[src/rtl/cpu_regs_pkg.sv]
// Shared register-file definitions for the CPU pipeline: register count, index type
// and the hard-wired zero register (XZR), which never carries a hazard.
package cpu_regs_pkg;

  localparam int NUM_REGS = 32;
  localparam int REG_W    = 5;

  typedef logic [REG_W-1:0] reg_idx_t;

  localparam reg_idx_t ZERO_REG = 5'd31;

  function automatic logic is_tracked(input reg_idx_t idx);
    return idx != ZERO_REG;
  endfunction

endpackage

[src/rtl/reg_scoreboard_if.sv]
// Decode-issue / writeback-retire bundle between the pipeline (master) and the
// register scoreboard (slave).
interface reg_scoreboard_if;
  import cpu_regs_pkg::*;

  logic                flush;
  logic                issue_valid;
  logic                issue_rn_used;
  logic                issue_rm_used;
  logic                issue_rd_wr;
  reg_idx_t            issue_rn;
  reg_idx_t            issue_rm;
  reg_idx_t            issue_rd;
  logic                wb_valid;
  reg_idx_t            wb_rd;
  logic                stall;
  logic [NUM_REGS-1:0] pending;
  logic                err_underflow;

  modport master (
    output flush, issue_valid, issue_rn_used, issue_rm_used, issue_rd_wr,
           issue_rn, issue_rm, issue_rd, wb_valid, wb_rd,
    input  stall, pending, err_underflow
  );

  modport slave (
    input  flush, issue_valid, issue_rn_used, issue_rm_used, issue_rd_wr,
           issue_rn, issue_rm, issue_rd, wb_valid, wb_rd,
    output stall, pending, err_underflow
  );

endinterface

[src/rtl/scoreboard_entry.sv]
// Outstanding-write counter for one architectural register. Saturates at both ends;
// the parent guarantees inc is never requested at max and dec never at zero.
module scoreboard_entry #(
  parameter int CNT_W = 2
) (
  input  logic             clk,
  input  logic             reset_n,
  input  logic             i_inc,
  input  logic             i_dec,
  input  logic             i_clr,
  output logic [CNT_W-1:0] o_count,
  output logic             o_nonzero,
  output logic             o_at_max,
  output logic             o_is_one
);

  localparam logic [CNT_W-1:0] CNT_MAX = '1;

  logic [CNT_W-1:0] r_count;

  // Simultaneous inc and dec cancel, which keeps a full counter legal when the
  // same register issues and retires together.
  always_ff @(posedge clk) begin
    if (!reset_n || i_clr) begin
      r_count <= '0;
    end else if (i_inc && !i_dec && (r_count != CNT_MAX)) begin
      r_count <= r_count + 1'b1;
    end else if (i_dec && !i_inc && (r_count != '0)) begin
      r_count <= r_count - 1'b1;
    end
  end

  assign o_count   = r_count;
  assign o_nonzero = |r_count;
  assign o_at_max  = &r_count;
  assign o_is_one  = (r_count == CNT_W'(1));

endmodule

[src/rtl/reg_scoreboard.sv]
// Register scoreboard: stalls decode on RAW hazards or a saturated destination counter,
// records issued destinations and retires them at writeback.
module reg_scoreboard
  import cpu_regs_pkg::*;
#(
  parameter int CNT_W     = 2,
  parameter int BYPASS_WB = 1
) (
  input  logic            clk,
  input  logic            reset_n,
  reg_scoreboard_if.slave bus
);

  logic [CNT_W-1:0]    w_count [NUM_REGS];
  logic [NUM_REGS-1:0] w_nonzero;
  logic [NUM_REGS-1:0] w_at_max;
  logic [NUM_REGS-1:0] w_is_one;
  logic [NUM_REGS-1:0] w_inc;
  logic [NUM_REGS-1:0] w_dec;
  logic                w_rn_hz;
  logic                w_rm_hz;
  logic                w_rd_full;
  logic                w_stall;
  logic                w_issue_fire;
  logic                w_retire;
  logic                w_underflow;
  logic                r_err_underflow;

  for (genvar g = 0; g < NUM_REGS; g++) begin : g_entry
    scoreboard_entry #(
      .CNT_W (CNT_W)
    ) u_entry (
      .clk       (clk),
      .reset_n   (reset_n),
      .i_inc     (w_inc[g]),
      .i_dec     (w_dec[g]),
      .i_clr     (bus.flush),
      .o_count   (w_count[g]),
      .o_nonzero (w_nonzero[g]),
      .o_at_max  (w_at_max[g]),
      .o_is_one  (w_is_one[g])
    );
  end

  // Hazards use pre-issue counts, so an instruction never waits on its own destination.
  always_comb begin
    w_rn_hz = bus.issue_rn_used && is_tracked(bus.issue_rn) && w_nonzero[bus.issue_rn]
              && !((BYPASS_WB != 0) && bus.wb_valid && (bus.wb_rd == bus.issue_rn)
                   && w_is_one[bus.issue_rn]);
    w_rm_hz = bus.issue_rm_used && is_tracked(bus.issue_rm) && w_nonzero[bus.issue_rm]
              && !((BYPASS_WB != 0) && bus.wb_valid && (bus.wb_rd == bus.issue_rm)
                   && w_is_one[bus.issue_rm]);
    w_rd_full = bus.issue_rd_wr && is_tracked(bus.issue_rd) && w_at_max[bus.issue_rd]
                && !(bus.wb_valid && (bus.wb_rd == bus.issue_rd));
    w_stall      = bus.issue_valid && (w_rn_hz || w_rm_hz || w_rd_full);
    w_issue_fire = bus.issue_valid && !w_stall && bus.issue_rd_wr && is_tracked(bus.issue_rd);
    w_retire     = bus.wb_valid && is_tracked(bus.wb_rd);
    w_underflow  = w_retire && (w_count[bus.wb_rd] == '0) && !bus.flush;
    w_inc        = '0;
    w_dec        = '0;
    for (int i = 0; i < NUM_REGS; i++) begin
      w_inc[i] = w_issue_fire && (bus.issue_rd == reg_idx_t'(i));
      w_dec[i] = w_retire && w_nonzero[i] && (bus.wb_rd == reg_idx_t'(i));
    end
  end

  // Sticky until reset; flush deliberately leaves it alone.
  always_ff @(posedge clk) begin
    if (!reset_n) begin
      r_err_underflow <= 1'b0;
    end else if (w_underflow) begin
      r_err_underflow <= 1'b1;
    end
  end

  assign bus.stall         = w_stall;
  assign bus.pending       = w_nonzero;
  assign bus.err_underflow = r_err_underflow;

endmodule

[src/flat_wrapper.sv]
// flat-port wrapper written by rule: the top's interface ports become plain ports
module reg_scoreboard_flat import cpu_regs_pkg::*;
#(
  parameter int CNT_W     = 2,
  parameter int BYPASS_WB = 1
)
  (clk, reset_n, bus_flush, bus_issue_valid, bus_issue_rn_used, bus_issue_rm_used, bus_issue_rd_wr, bus_issue_rn, bus_issue_rm, bus_issue_rd, bus_wb_valid, bus_wb_rd, bus_stall, bus_pending, bus_err_underflow);
  reg_scoreboard_if bus_i ();
  input  logic clk;
  input  logic reset_n;
  input wire logic [$bits(bus_i.flush)-1:0] bus_flush;
  input wire logic [$bits(bus_i.issue_valid)-1:0] bus_issue_valid;
  input wire logic [$bits(bus_i.issue_rn_used)-1:0] bus_issue_rn_used;
  input wire logic [$bits(bus_i.issue_rm_used)-1:0] bus_issue_rm_used;
  input wire logic [$bits(bus_i.issue_rd_wr)-1:0] bus_issue_rd_wr;
  input wire logic [$bits(bus_i.issue_rn)-1:0] bus_issue_rn;
  input wire logic [$bits(bus_i.issue_rm)-1:0] bus_issue_rm;
  input wire logic [$bits(bus_i.issue_rd)-1:0] bus_issue_rd;
  input wire logic [$bits(bus_i.wb_valid)-1:0] bus_wb_valid;
  input wire logic [$bits(bus_i.wb_rd)-1:0] bus_wb_rd;
  output wire logic [$bits(bus_i.stall)-1:0] bus_stall;
  output wire logic [$bits(bus_i.pending)-1:0] bus_pending;
  output wire logic [$bits(bus_i.err_underflow)-1:0] bus_err_underflow;
  assign bus_i.flush = bus_flush;
  assign bus_i.issue_valid = bus_issue_valid;
  assign bus_i.issue_rn_used = bus_issue_rn_used;
  assign bus_i.issue_rm_used = bus_issue_rm_used;
  assign bus_i.issue_rd_wr = bus_issue_rd_wr;
  assign bus_i.issue_rn = bus_issue_rn;
  assign bus_i.issue_rm = bus_issue_rm;
  assign bus_i.issue_rd = bus_issue_rd;
  assign bus_i.wb_valid = bus_wb_valid;
  assign bus_i.wb_rd = bus_wb_rd;
  assign bus_stall = bus_i.stall;
  assign bus_pending = bus_i.pending;
  assign bus_err_underflow = bus_i.err_underflow;
  reg_scoreboard #(.CNT_W(CNT_W), .BYPASS_WB(BYPASS_WB)) u_core (.clk(clk), .reset_n(reset_n), .bus(bus_i));
endmodule
[config.mk]
export PLATFORM = ihp-sg13g2
export DESIGN_NAME = reg_scoreboard_flat
export DESIGN_NICKNAME = d
export VERILOG_FILES = /design/src/rtl/cpu_regs_pkg.sv /design/src/rtl/reg_scoreboard_if.sv /design/src/rtl/scoreboard_entry.sv /design/src/rtl/reg_scoreboard.sv /design/src/flat_wrapper.sv
export SDC_FILE = /design/constraint.sdc
export NUM_CORES = 1
export LEC_CHECK = 0
export BUFFER_PORTS_ARGS = -buffer_cell sg13g2_buf_4
export CAP_MARGIN = 20
export CORE_MARGIN = 22
export CORE_UTILIZATION = 53
export DETAILED_ROUTE_END_ITERATION = 16
export GPL_TIMING_DRIVEN = 0
export PLACE_DENSITY = 0.72
export SLEW_MARGIN = 20
export SYNTH_ARGS = -nofsm -noshare
export SYNTH_HDL_FRONTEND = slang
export SYNTH_SLANG_ARGS = --single-unit
export TNS_END_PERCENT = 1
[constraint.sdc]
create_clock -name clk -period 2.75 [get_ports clk]
set_input_delay 0.55 -clock clk [delete_from_list [all_inputs] [get_ports clk]]
set_output_delay 0.55 -clock clk [all_outputs]
set_load 0.05 [all_outputs]
-- After elaboration in Yosys (flattened, before gate mapping)
Cells that the tools add are included.
- add/subtract/negate cells: 64
- magnitude comparators: 4
- equal/unequal tests: 133
- mux-type cells: 77
- bitwise gates (word level): 1
- reduce and logical (&&, ||, !) cells: 449
- operators with widths (cell ; number):
    1-bit logical AND ; 245
    5-bit == test, second input constant ; 32
    2-bit 2-to-1 mux ; 66
    2-bit nonzero test ; 64
    5-bit by 4-bit == test with 1-bit output, second input constant ; 16
    1-bit logical NOT ; 70
    2-bit by 1-bit adder with 2-bit output, second input constant ; 32
    2-bit by 1-bit == test with 1-bit output, second input constant ; 32
    2-bit != test, second input constant ; 32
    2-bit AND reduction ; 32
    2-bit OR reduction ; 32
    2-bit by 1-bit subtractor with 2-bit output, second input constant ; 32
    5-bit by 3-bit == test with 1-bit output, second input constant ; 8
    1-bit binary-select mux with 5-bit select ; 5
    5-bit by 2-bit == test with 1-bit output, second input constant ; 4
    5-bit != test, second input constant ; 4
    5-bit by 6-bit < comparator with 1-bit output, second input constant ; 3
    5-bit == test ; 3
    2-bit binary-select mux with 5-bit select ; 1
    5-bit by 1-bit == test with 1-bit output, second input constant ; 2
    5-bit logical NOT ; 2
    6-bit >= comparator, second input constant ; 1
    5-bit inverter with 6-bit output ; 1
    1-bit 2-to-1 mux ; 5
    2 further kinds ; 4
- flip-flop bits (word level): 65
- input port bits: 28
- word-level logic and storage cells: 761

-- Logic depth before layout (Yosys ltp)
Gate-level depths: netlist of the first run.
- depth after elaboration: 19
- depth in mapped cells: 14

-- Modules after synthesis
From an unflattened synthesis of the first run, not the netlist that was laid out.
- cells, all modules: 887
- area total of the unflattened synthesis: 12987.3 µm²
- modules (own cells, without submodules) (module ; times used ; cells an instance ; area an instance (µm²)):
    scoreboard_entry ; 32 ; 17 ; 241.3
    reg_scoreboard ; 1 ; 343 ; 5265.2

-- Worst setup path after synthesis of the first run
No wires, ideal clock.
- path kind: in2out
- start: input bus_issue_rm[0]
- end: output bus_stall
- arrival: 2002 ps
- slack: 198 ps
- cell stages on the path: 12
- path through: buf_4 buf_2 mux4_1 a22oi_1 nor2_1 or4_1 nand3_1 buf_4 nor2_2 buf_8 buf_8 nor2_1
- longest elaborated chain between the ends: 8
- elaborated cells between the ends (all ways): 15
- RTL lines (element ; RTL line ; RTL):
    start: declaration ; flat_wrapper.sv:17 ; input wire logic [$bits(bus_i.issue_rm)-1:0] bus_issue_rm;
    1-bit binary-select mux with 5-bit select / 5-bit == test (equally long branches) ; reg_scoreboard.sv:52, reg_scoreboard.sv:51 ;
    1-bit 2-to-1 mux (not written as such) / 1-bit logical AND (equally long branches) ; reg_scoreboard.sv:52, reg_scoreboard.sv:51 ;
    1-bit logical AND ; reg_scoreboard.sv:52 ; && w_is_one[bus.issue_rm]);
    1-bit logical NOT ; reg_scoreboard.sv:51 ; && !((BYPASS_WB != 0) && bus.wb_valid && (bus.wb_rd == bus.issue_rm)
    1-bit logical AND (*) ; reg_scoreboard.sv:51 ;
    1-bit logical OR (*) (2 in a row) ; reg_scoreboard.sv:55 ; w_stall = bus.issue_valid && (w_rn_hz || w_rm_hz || w_rd_full);
    1-bit logical AND (*) ; reg_scoreboard.sv:55 ;
    end: declaration ; flat_wrapper.sv:21 ; output wire logic [$bits(bus_i.stall)-1:0] bus_stall;
Mark *: on every way between the ends. The rest lies on a longest branch, timed or not. The select of a mux whose other input is x is not followed.

-- Final worst setup path of the first run
- start: input bus_wb_rd[2]
- end: register u_core.g_entry[30].u_entry.r_count[0]
- longest elaborated chain between the ends: 17
- elaborated cells between the ends (all ways): 35
- RTL lines (element ; RTL line ; RTL):
    start: declaration ; flat_wrapper.sv:20 ; input wire logic [$bits(bus_i.wb_rd)-1:0] bus_wb_rd;
    5-bit == test, on equally long branches ; reg_scoreboard.sv:48, reg_scoreboard.sv:51 ;
    1-bit logical AND, on equally long branches ; reg_scoreboard.sv:48, reg_scoreboard.sv:51 ;
    1-bit logical AND, on equally long branches ; reg_scoreboard.sv:49, reg_scoreboard.sv:52 ;
    1-bit logical NOT, on equally long branches ; reg_scoreboard.sv:48, reg_scoreboard.sv:51 ;
    1-bit logical AND, on equally long branches ; reg_scoreboard.sv:48, reg_scoreboard.sv:51 ;
    1-bit logical OR (2 in a row) ; reg_scoreboard.sv:55 ;
    1-bit logical AND ; reg_scoreboard.sv:55 ;
    1-bit logical NOT ; reg_scoreboard.sv:56 ; w_issue_fire = bus.issue_valid && !w_stall && bus.issue_rd_wr && is_tracked(bus.issue_rd);
    1-bit logical AND (3 in a row) ; reg_scoreboard.sv:56 ;
    1-bit logical AND ; reg_scoreboard.sv:62 ; w_inc[i] = w_issue_fire && (bus.issue_rd == reg_idx_t'(i));
    1-bit logical NOT ; scoreboard_entry.sv:28 ; end else if (i_dec && !i_inc && (r_count != '0)) begin
    1-bit logical AND (2 in a row) ; scoreboard_entry.sv:28 ;
    2-bit nonzero test (no source line) ; n/a ;
    end signal: assignment ; scoreboard_entry.sv:27 ; r_count <= r_count + 1'b1;
    end signal: assignment ; scoreboard_entry.sv:29 ; r_count <= r_count - 1'b1;
    end: declaration ; scoreboard_entry.sv:19 ; logic [CNT_W-1:0] r_count;
Several ways; a longest one is shown, not always the timed one.
A chain may end at the register's enable or synchronous reset.

==> flow_summary.ini, run 1 <==
[status]
outcome = finished, violations left
violations = max-fanout violations

[detailed_routing]
num_vias = 7531
dr.first_iter.drc_count = 597
via_per_inst = 6.785
dr.pass1.iters = 5
drc = 0
wirelength_um = 35390
post_drt_wl_per_cell_um = 31.88
ant_nets = 0

[clock_tree]
clockBufferDepth = 2
root_buffer = buf_8
cts.clk_slew.worst_paths_ns = 0.03
cts.sink_count = 63
numCtsBuffers = 17
clk_latency_ns = 0.31
cts_max_level = 4
cts_tree = built

[floorplanning]
die_width_um = 198.5
tapCellCount = 0
initial_core_util = 0.5434
rows = 40
dieArea_um2 = 39420
core_um2 = 23300
die_h_um = 198.5
ios = 62

[placement]
gp_congestion = 0.5615
io_buffers = 41
place_inst = 1082
hpwl_um = 28330

[global_routing]
grt_max_degree = 17
first_global_vias = 7087
antenna_found_initial = 0
overflow = 0
grt_pass1_wl_um = 51600
grt_usage = 0.1188

[critical_path]
cpPeakStageDelay_ns = 0.32
cp_cell_sequence = buf_4 -> buf_2 -> buf_4 -> xor2_1 -> nor4_1 -> nand3_1 -> a221oi_1 -> nor2b_2 -> nor3_2 -> buf_1 -> buf_1 -> buf_1 -> buf_1 -> buf_1 -> buf_4 -> buf_1 -> nor3_1 -> xor2_1 -> nor2_1
reg2regPathDepth = 17
rr_startpoint = u_core.g_entry[16].u_entry.o_count[1]$_SDFFE_PP0P_
path_class = in2reg
rr_endpoint = u_core.g_entry[30].u_entry.o_count[0]$_SDFFE_PP0P_
required_ns = 2.93
rrSetupSlack_ns = 0.22
path_common_cell = buf_1
endpoint_kind = register
cp_max_fo = 8
start_kind = input port
crit_path_top_delay_cell = nor3_1
worstPathArrival_ns = 2.91

[finish]
drive_gt1_frac = 0.1577
nets = 1139
post-route-util = 0.6498
diodes = 0
fin_cells = 1110
area_growth_syn_to_layout_pct = 19.59

[synth]
synth-simple-area-share = 0.3270
ys_types = 38
synth_top_area_share = 0.2438
synthMuxAreaShare = 0.1294
synth_most_common_cell = nor2_1
synth-compound-area-share = 0.1210
syn_avg_cell_area_um2 = 13.54
synth_comb_area_leader = simple AND/OR/NAND/NOR gates
postSynthCellCount = 935
ys_top_cells_by_count = nor2_1, buf_1, o21ai_1
ys_ff_latch = 63
synth_top_cell_by_area = dfrbpq_1
synthFlopType = dfrbpq_1
synth.area.top_cells = dfrbpq_1, mux4_1, nor2_1
ys_warn_count = 1
synth_area_um2 = 12660
yosysSeqAreaShare = 0.2438
synth_xor_area_frac = 0.02981

[power]
vdd_ir_drop_max_uv = 6420
power_leakage_nw = 594.3
power_mw = 2.886
power_density_nw_per_um2 = 190.6

[sta]
drv_fanout = 1
setup_viol = 0
whs_ns = 0.2926
setup_tns_ns = 0
timing.final.crit_share = 0.9924
fmax_mhz = 366.4
post-route-min-period_ns = 2.729
fin_worst_skew_ns = 0.01106
worstMarginPinSlew_ns = 0.4496
slew_headroom = 0.8207
slew_viol_final = 0
hold_viol_final = 0

[worst_hold_path]
holdPathEnd = u_core.bus.err_underflow$_SDFFE_PN0P_
min-delay-path-class = reg2reg
min_path_cells = 2
worstHoldStart = u_core.bus.err_underflow$_SDFFE_PN0P_

[job]
max_cap_viol_count = 0
[layout make-up]
class | instances | area [µm²]
fillers | 1278 | 8158
multi-input cells | 676 | 7728
flip-flops and latches | 63 | 3086
plain buffers | 152 | 1662
repair buffers | 95 | 1205
clock buffers | 17 | 749.3
tie cells | 64 | 464.5
inverters | 42 | 239.5
clock inverters | 1 | 5.443
[power by group]
part | switching, mW | total, mW | internal (mW)
clock network | 0.360 | 1.23 | 0.872
logic | 0.227 | 0.411 | 0.184
registers | 0.000624 | 1.24 | 1.24
[state kept, by name, indices dropped and copies added (netlist names)]
signal and count:
u_core.g_entry.u_entry.o_count 62, u_core.bus.err_underflow 1
[worst max path at each step]
stage,start,to,slack [ns],cells after the start
floorplan,bus_issue_rm[0],bus_stall,0.20,12
detailed placement,bus_issue_rn[0],bus_stall,-0.62,13
CTS,bus_issue_rm[2],bus_stall,0.008,16
global route,bus_issue_rm[1],bus_stall,-0.01,16
global placement,bus_issue_rd[0],bus_stall,-0.03,12
finish,bus_wb_rd[2],u_core.g_entry[30].u_entry.o_count[0]$_SDFFE_PP0P_,0.02,19
[cells by family after synthesis]
logic type             after synthesis
AO/OA/AOI/OAI                      158
XOR/XNOR                            26
buffers and inverters              194
flip-flops                          63
multiplexers                        54
other                                2
AND/OR/NAND/NOR                    438
[cell usage in the layout, fill, tap and decap left out, types with 16 or more instances in the layout]
| master | n |
|---|---|
| buf_8 | 26 |
| mux2_1 | 21 |
| nand3b_1 | 25 |
| nor4_1 | 25 |
| mux4_1 | 33 |
| nor2b_1 | 17 |
| nand2b_1 | 43 |
| nor2_1 | 82 |
| inv_1 | 39 |
| o21ai_1 | 66 |
| a22oi_1 | 26 |
| or2_1 | 16 |
| dfrbpq_1 | 63 |
| xor2_1 | 16 |
| a21oi_1 | 55 |
| buf_4 | 66 |
| buf_1 | 113 |
| buf_16 | 19 |
| nand3_1 | 43 |
| tiehi | 63 |
| and3_1 | 18 |
| nand2_1 | 40 |
| nor3_1 | 61 |
| buf_2 | 40 |
| and2_1 | 36 |
[what timing repair did]
action	CTS	global route
hold buffers	0	0
gates cloned	0	0
setup buffers	2	8
resized for setup	43	11
pin swaps	6	11
setup endpoints to repair	1	1
[through the flow]
step,setup slack [ns],cell area (µm²)
after floorplan,0.1979,13110
after global placement,-0.02651,13700
after detailed placement,-0.6166,14020
after CTS,0.008046,14990
after global routing,-0.01250,15140
final,0.02096,15140
[critical path, delay by kind of cell]
| family | cells | cell delay [ns] |
|---|---|---|
| buffers and inverters | 10 | 1.03 |
| AO/OA/AOI/OAI | 1 | 0.13 |
| XOR/XNOR | 2 | 0.27 |
| AND/OR/NAND/NOR | 6 | 0.94 |
[layer usage]
| layer | up-vias | track usage | wire [µm] |
|---|---|---|---|
| Metal5 | - | 0 | 219 |
| Metal4 | 33 | 0.009524 | 3134 |
| Metal3 | 474 | 0.2048 | 16900 |
| Metal2 | 3447 | 0.2687 | 15130 |
| Metal1 | 3577 | - | - |
Power figures use the tool's default switching activity.
==> run 2: changes to the inputs <==
Clock period 2.75 ns to 3.5 ns, I/O delays scaled along.
==> flow_summary.ini, run 2 (synthesis gave the netlist of run 1 again) <==
[sta]
hold_viol_final = 0
fmax_mhz = 297.2
grt_setup_unrepaired = no
setup_tns_ns = 0
drv_fanout = 1
post-route-min-period_ns = 3.364
slew_headroom = 0.8283
fin_worst_skew_ns = 0.02253
slew_viol_final = 0
worstMarginPinSlew_ns = 0.4306
timing.final.crit_share = 0.9612
setup_viol = 0

[power]
power_leakage_nw = 607.9
combPwrFrac = 0.134
seqPwrFrac = 0.435
p_sw_frac = 0.2020
vdd_ir_drop_max_uv = 4941
power_mw = 2.244
internal-power_mw = 1.790
clkPwrFrac = 0.430
power_density_nw_per_um2 = 151.6
power_switching_mw = 0.4532

[detailed_routing]
dr.pass1.iters = 5
via_per_inst = 6.767
dr.first_iter.drc_count = 664
metal3_length_um = 16840
wirelength_um = 35020
post_drt_wl_per_cell_um = 31.80
metal2Wirelength_um = 14770
drc = 0
ant_nets = 0
num_vias = 7451
wl_metal4_um = 3287

[clock_tree]
cts.clk_slew.worst_paths_ns = 0.03
cts_tree = built
clockBufferDepth = 2
hold_buffers = 0
clk_latency_ns = 0.32
numCtsBuffers = 17
cts_max_level = 4
root_buffer = buf_8
cts.sink_count = 63

[finish]
n_fill_cell = 1298
layout_common_cells = buf_1, nor2_1, o21ai_1
final_common_cell = buf_1
multi_input_area_um2 = 7688
register_area_um2 = 3086
drive_gt1_frac = 0.1435
diodes = 0
area_growth_syn_to_layout_pct = 16.90
largest_register_ffs = 62
nets = 1130

[floorplanning]
ios = 62
core_um2 = 23300
die_h_um = 198.5
die_width_um = 198.5
initial_core_util = 0.5434
tapCellCount = 0
rows = 40
dieArea_um2 = 39420

[critical_path]
path_class = in2out
endpoint_kind = output port
crit_start = bus_issue_rm[0]
reg2regPathDepth = 13
rr_endpoint = u_core.g_entry[30].u_entry.o_count[0]$_SDFFE_PP0P_
cp_cell_sequence = buf_4 -> buf_2 -> buf_1 -> mux4_1 -> a22oi_1 -> nor2_1 -> or4_1 -> nand3_1 -> buf_4 -> nor2_2 -> buf_8 -> buf_8 -> buf_2 -> nor2_1 -> buf_4
cp_max_fo = 8
worstPathArrival_ns = 2.66
path_common_cell = buf_4
crit_path_top_delay_cell = mux4_1
cp-endpoint = bus_stall
start_kind = input port
required_ns = 2.80
cpPeakStageDelay_ns = 0.30
rrSetupSlack_ns = 1.23
rr_startpoint = u_core.g_entry[24].u_entry.o_count[1]$_SDFFE_PP0P_

[placement]
hpwl_um = 28330
io_buffers = 41
gp_congestion = 0.5615

[global_routing]
grt_pass1_wl_um = 51380
antenna_found_initial = 0
first_global_vias = 7083
metal2_usage = 0.2663
grt_max_degree = 17
overflow = 0
busiest_layer = Metal2
grt_usage = 0.1183
grt_util_metal4 = 0.008844
use_metal3 = 0.2054

[worst_hold_path]
min-delay-path-class = reg2reg

[status]
outcome = finished, violations left
violations = max-fanout violations

[job]
max_cap_viol_count = 0
run 2: final cells by class:
class / count / area share
flip-flops and latches: 63 / 0.2086
repair buffers: 86 / 0.06314
clock buffers: 17 / 0.05064
multi-input cells: 676 / 0.5195
clock inverters: 1 / 0.0003678
inverters: 42 / 0.01582
plain buffers: 152 / 0.1106
tie cells: 64 / 0.03139
run 2: metal layers:
layer / part of all wire / vias up
Metal4: 0.094 / 24
Metal5: 0.0034 / -
Metal1: - / 3555
Metal3: 0.48 / 476
Metal2: 0.42 / 3396
run 2: what timing repair did:
| item | CTS | global route |
|---|---|---|
| pin swaps | 1 | 0 |
| setup endpoints to repair | 1 | 1 |
| gates resized for setup | 4 | 3 |
| setup buffers | 1 | 0 |
run 2: power by group through the flow:
stage                     clock network, mW  logic [mW]  registers (mW)
after floorplan                           0       0.200           0.987
after global placement                    0       0.271           0.986
after detailed placement                  0       0.292           0.986
after CTS                             0.978       0.293           0.977
after global routing                   1.01       0.316           0.976
final                                 0.966       0.301           0.977
run 2: how the worst min path moves through the flow:
stage | start | end | depth (start not counted)
6_report | u_core.bus.err_underflow$_SDFFE_PN0P_ | u_core.bus.err_underflow$_SDFFE_PN0P_ | 2
5_1_grt | u_core.bus.err_underflow$_SDFFE_PN0P_ | u_core.bus.err_underflow$_SDFFE_PN0P_ | 2
4_1_cts | u_core.bus.err_underflow$_SDFFE_PN0P_ | u_core.bus.err_underflow$_SDFFE_PN0P_ | 2
3_5_place_dp | u_core.bus.err_underflow$_SDFFE_PN0P_ | u_core.bus.err_underflow$_SDFFE_PN0P_ | 2
3_3_place_gp | u_core.bus.err_underflow$_SDFFE_PN0P_ | u_core.bus.err_underflow$_SDFFE_PN0P_ | 2
2_1_floorplan | u_core.g_entry[27].u_entry.o_count[1]$_SDFFE_PP0P_ | u_core.g_entry[27].u_entry.o_count[1]$_SDFFE_PP0P_ | 2
run 2: worst max-delay path: cells and delay by family:
family          cells  cell delay, ns
simple gates        5            0.46
buf+inv             8            1.09
mux                 1            0.30
compound gates      1            0.10
run 2: per-stage QoR:
step | hold WS [ns] | cell area, µm² | cells | setup WS, ns | utilization
4_1_cts | 0.3003 | 14790 | 1101 | 0.02027 | 0.6350
3_5_place_dp | 0.2919 | 14020 | 1082 | -0.1666 | 0.6019
2_1_floorplan | 0.3194 | 13110 | 997 | 0.6479 | -
3_3_place_gp | 0.2769 | 13700 | 1038 | 0.4235 | 0.5882
6_report | 0.2926 | 14800 | 1101 | 0.1357 | 0.6352
5_1_grt | 0.3076 | 14800 | 1101 | 0.03281 | 0.6352
==> run 3: changes to the inputs <==
Settings changed: ABC_AREA from default to 1, SLEW_MARGIN 20 to default.
==> flow_summary.ini, run 3 <==
[critical_path]
critPathBufInv = 9
endpoint_kind = register
cp_max_fo = 8
path_common_cell = nand2_1
path_class = in2reg
cpPeakStageDelay_ns = 0.24
rr_endpoint = u_core.g_entry[30].u_entry.o_count[0]$_SDFFE_PP0P_
rrSetupSlack_ns = 0.82
reg2regPathDepth = 22
path_delay_family = buffers and inverters
rr_startpoint = u_core.g_entry[18].u_entry.o_count[1]$_SDFFE_PP0P_
crit_path_top_delay_cell = buf_1
required_ns = 3.65
worstPathArrival_ns = 3.49
start_kind = input port

[clock_tree]
cts_max_level = 4
root_buffer = buf_8
clockBufferDepth = 2
clk_latency_ns = 0.32
numCtsBuffers = 17
cts.sink_count = 63
cts.clk_slew.worst_paths_ns = 0.03
hold_buffers = 0
cts_tree = built

[synth]
synth_top_area_share = 0.2401
synthFlopType = dfrbpq_1
ys_warn_count = 1
synth_area_um2 = 12860
synth_most_common_cell = nand2_1
synth_top_cell_by_area = dfrbpq_1
postSynthCellCount = 1232
ys_ff_latch = 63
syn_avg_cell_area_um2 = 10.43
yosysSeqAreaShare = 0.2401
ys_top_cells_by_count = nand2_1, nor2_1, inv_1
ys_types = 32
synth.area.top_cells = dfrbpq_1, nand2_1, nor2_1

[placement]
gp_congestion = 0.6232
place_ws_ns = -0.1731
hpwl_um = 31520
io_buffers = 47

[worst_hold_path]
min_path_cells = 2
worstHoldStart = u_core.bus.err_underflow$_SDFFE_PN0P_
min-delay-path-class = reg2reg
holdPathEnd = u_core.bus.err_underflow$_SDFFE_PN0P_

[sta]
slew_headroom = 0.8401
setup_tns_ns = 0
fin_worst_skew_ns = 0.04377
fmax_mhz = 299.5
worstMarginPinSlew_ns = 0.4011
grt_setup_unrepaired = no
setup_ws_ns = 0.1615
timing.final.crit_share = 0.9539
post-route-min-period_ns = 3.339
setup_viol = 0
hold_viol_final = 0
slew_viol_final = 0
drv_fanout = 1

[power]
power_mw = 2.183
clkPwrFrac = 0.439
power_leakage_nw = 627.3
seqPwrFrac = 0.448
vdd_ir_drop_max_uv = 3763
internal-power_mw = 1.739
combPwrFrac = 0.113
power_density_nw_per_um2 = 145.6
p_sw_frac = 0.2031
power_switching_mw = 0.4433

[floorplanning]
tapCellCount = 0
die_width_um = 199.7
initial_core_util = 0.5333
core_um2 = 24100
dieArea_um2 = 39900
ios = 62
rows = 41
die_h_um = 199.7

[finish]
largest_register_ffs = 62
post-route-util = 0.6223
diodes = 0
area_growth_syn_to_layout_pct = 16.67
drive_gt1_frac = 0.1112
final_common_cell = nand2_1
layout_common_cells = nand2_1, nor2_1, inv_1
nets = 1423

[detailed_routing]
drc = 0
metal3_length_um = 16860
num_vias = 8491
dr.first_iter.drc_count = 855
via_per_inst = 6.091
metal2Wirelength_um = 16720
post_drt_wl_per_cell_um = 27.78
dr.pass1.iters = 5
wirelength_um = 38720
wl_metal4_um = 5065
ant_nets = 0

[global_routing]
overflow = 0
antenna_found_initial = 0
grt_usage = 0.1299
grt_pass1_wl_um = 55490
first_global_vias = 7752
grt_max_degree = 17

[status]
violations = max-fanout violations
outcome = finished, violations left

[job]
max_cap_viol_count = 0
==> run 3: changes by cell type after synthesis, sizes merged, moves of 21 or more <==
cell,previous run,this run
and2,36,1
nand3,43,96
nor4,35,2
mux4,33,0
xnor2,10,33
buf,152,81
nand4,5,33
nor2,84,213
inv,42,164
nor3,67,31
nand3b,25,1
mux2,21,0
nand2,41,311
==> run 3: cell families after synthesis <==
| group | Yosys count | share of synthesized area |
|---|---|---|
| other | 2 | 0.001129 |
| AND/OR/NAND/NOR | 750 | 0.4735 |
| buffers and inverters | 245 | 0.1400 |
| flip-flops | 63 | 0.2401 |
| AO/OA/AOI/OAI | 120 | 0.08650 |
| XOR/XNOR | 52 | 0.05872 |
==> run 3: cell type report <==
cell class,instances,area [µm²]
fill,1423,9105
clock buffer,17,749.3
buffer,81,854.6
timing repair buffer,82,938.0
sequential,63,3086
clock inverter,1,5.443
multi-input combinational,922,7954
tie,64,464.5
inverter,164,945.3
==> run 3: worst max path at each step <==
stage                          from                                                 end  slack, ns  cells past startpoint
finish              bus_issue_rn[0]  u_core.g_entry[30].u_entry.o_count[0]$_SDFFE_PP0P_       0.16                     26
global route        bus_issue_rn[0]  u_core.g_entry[30].u_entry.o_count[0]$_SDFFE_PP0P_      0.003                     25
CTS                 bus_issue_rn[0]  u_core.g_entry[27].u_entry.o_count[0]$_SDFFE_PP0P_       0.13                     25
detailed placement  bus_issue_rn[0]  u_core.g_entry[27].u_entry.o_count[0]$_SDFFE_PP0P_      -0.17                     25
global placement    bus_issue_rd[1]                                           bus_stall       0.61                     13
floorplan           bus_issue_rm[1]                                           bus_stall       0.99                     16
==> run 3: timing repair <==
item,in CTS,in global routing
setup buffers,0,1
endpoints found under the setup margin,0,8
resized for setup,0,1
==> run 3: through the flow <==
stage	instance area, µm²	instances	hold WS, ns
6_report	15000	1394	0.2980
5_1_grt	15000	1394	0.3220
4_1_cts	14990	1393	0.3024
3_5_place_dp	14230	1375	0.2940
3_3_place_gp	13990	1341	0.2883
2_1_floorplan	13310	1294	0.2874
==> run 3: routing by layer <==
layer / GRT usage / share of wire / vias up
Metal5: 0 / 0.0019 / -
Metal4: 0.01640 / 0.13 / 15
Metal3: 0.2039 / 0.44 / 539
Metal2: 0.3139 / 0.43 / 3808
Metal1: - / - / 4129
==> run 3: worst min-delay path, delay by kind of cell, from the launching register on <==
kind / cells / cell delay (ns)
buffers and inverters: 1 / 0.03
flip-flops: 1 / 0.18
AO/OA/AOI/OAI: 1 / 0.05
==> run 3: power groups by stage <==
| stage | logic, mW | clock network (mW) | registers [mW] |
|---|---|---|---|
| after floorplan | 0.142 | 0 | 0.987 |
| after global placement | 0.224 | 0 | 0.986 |
| after detailed placement | 0.237 | 0 | 0.986 |
| after CTS | 0.238 | 0.973 | 0.978 |
| after global routing | 0.262 | 1.03 | 0.976 |
| final | 0.247 | 0.959 | 0.978 |
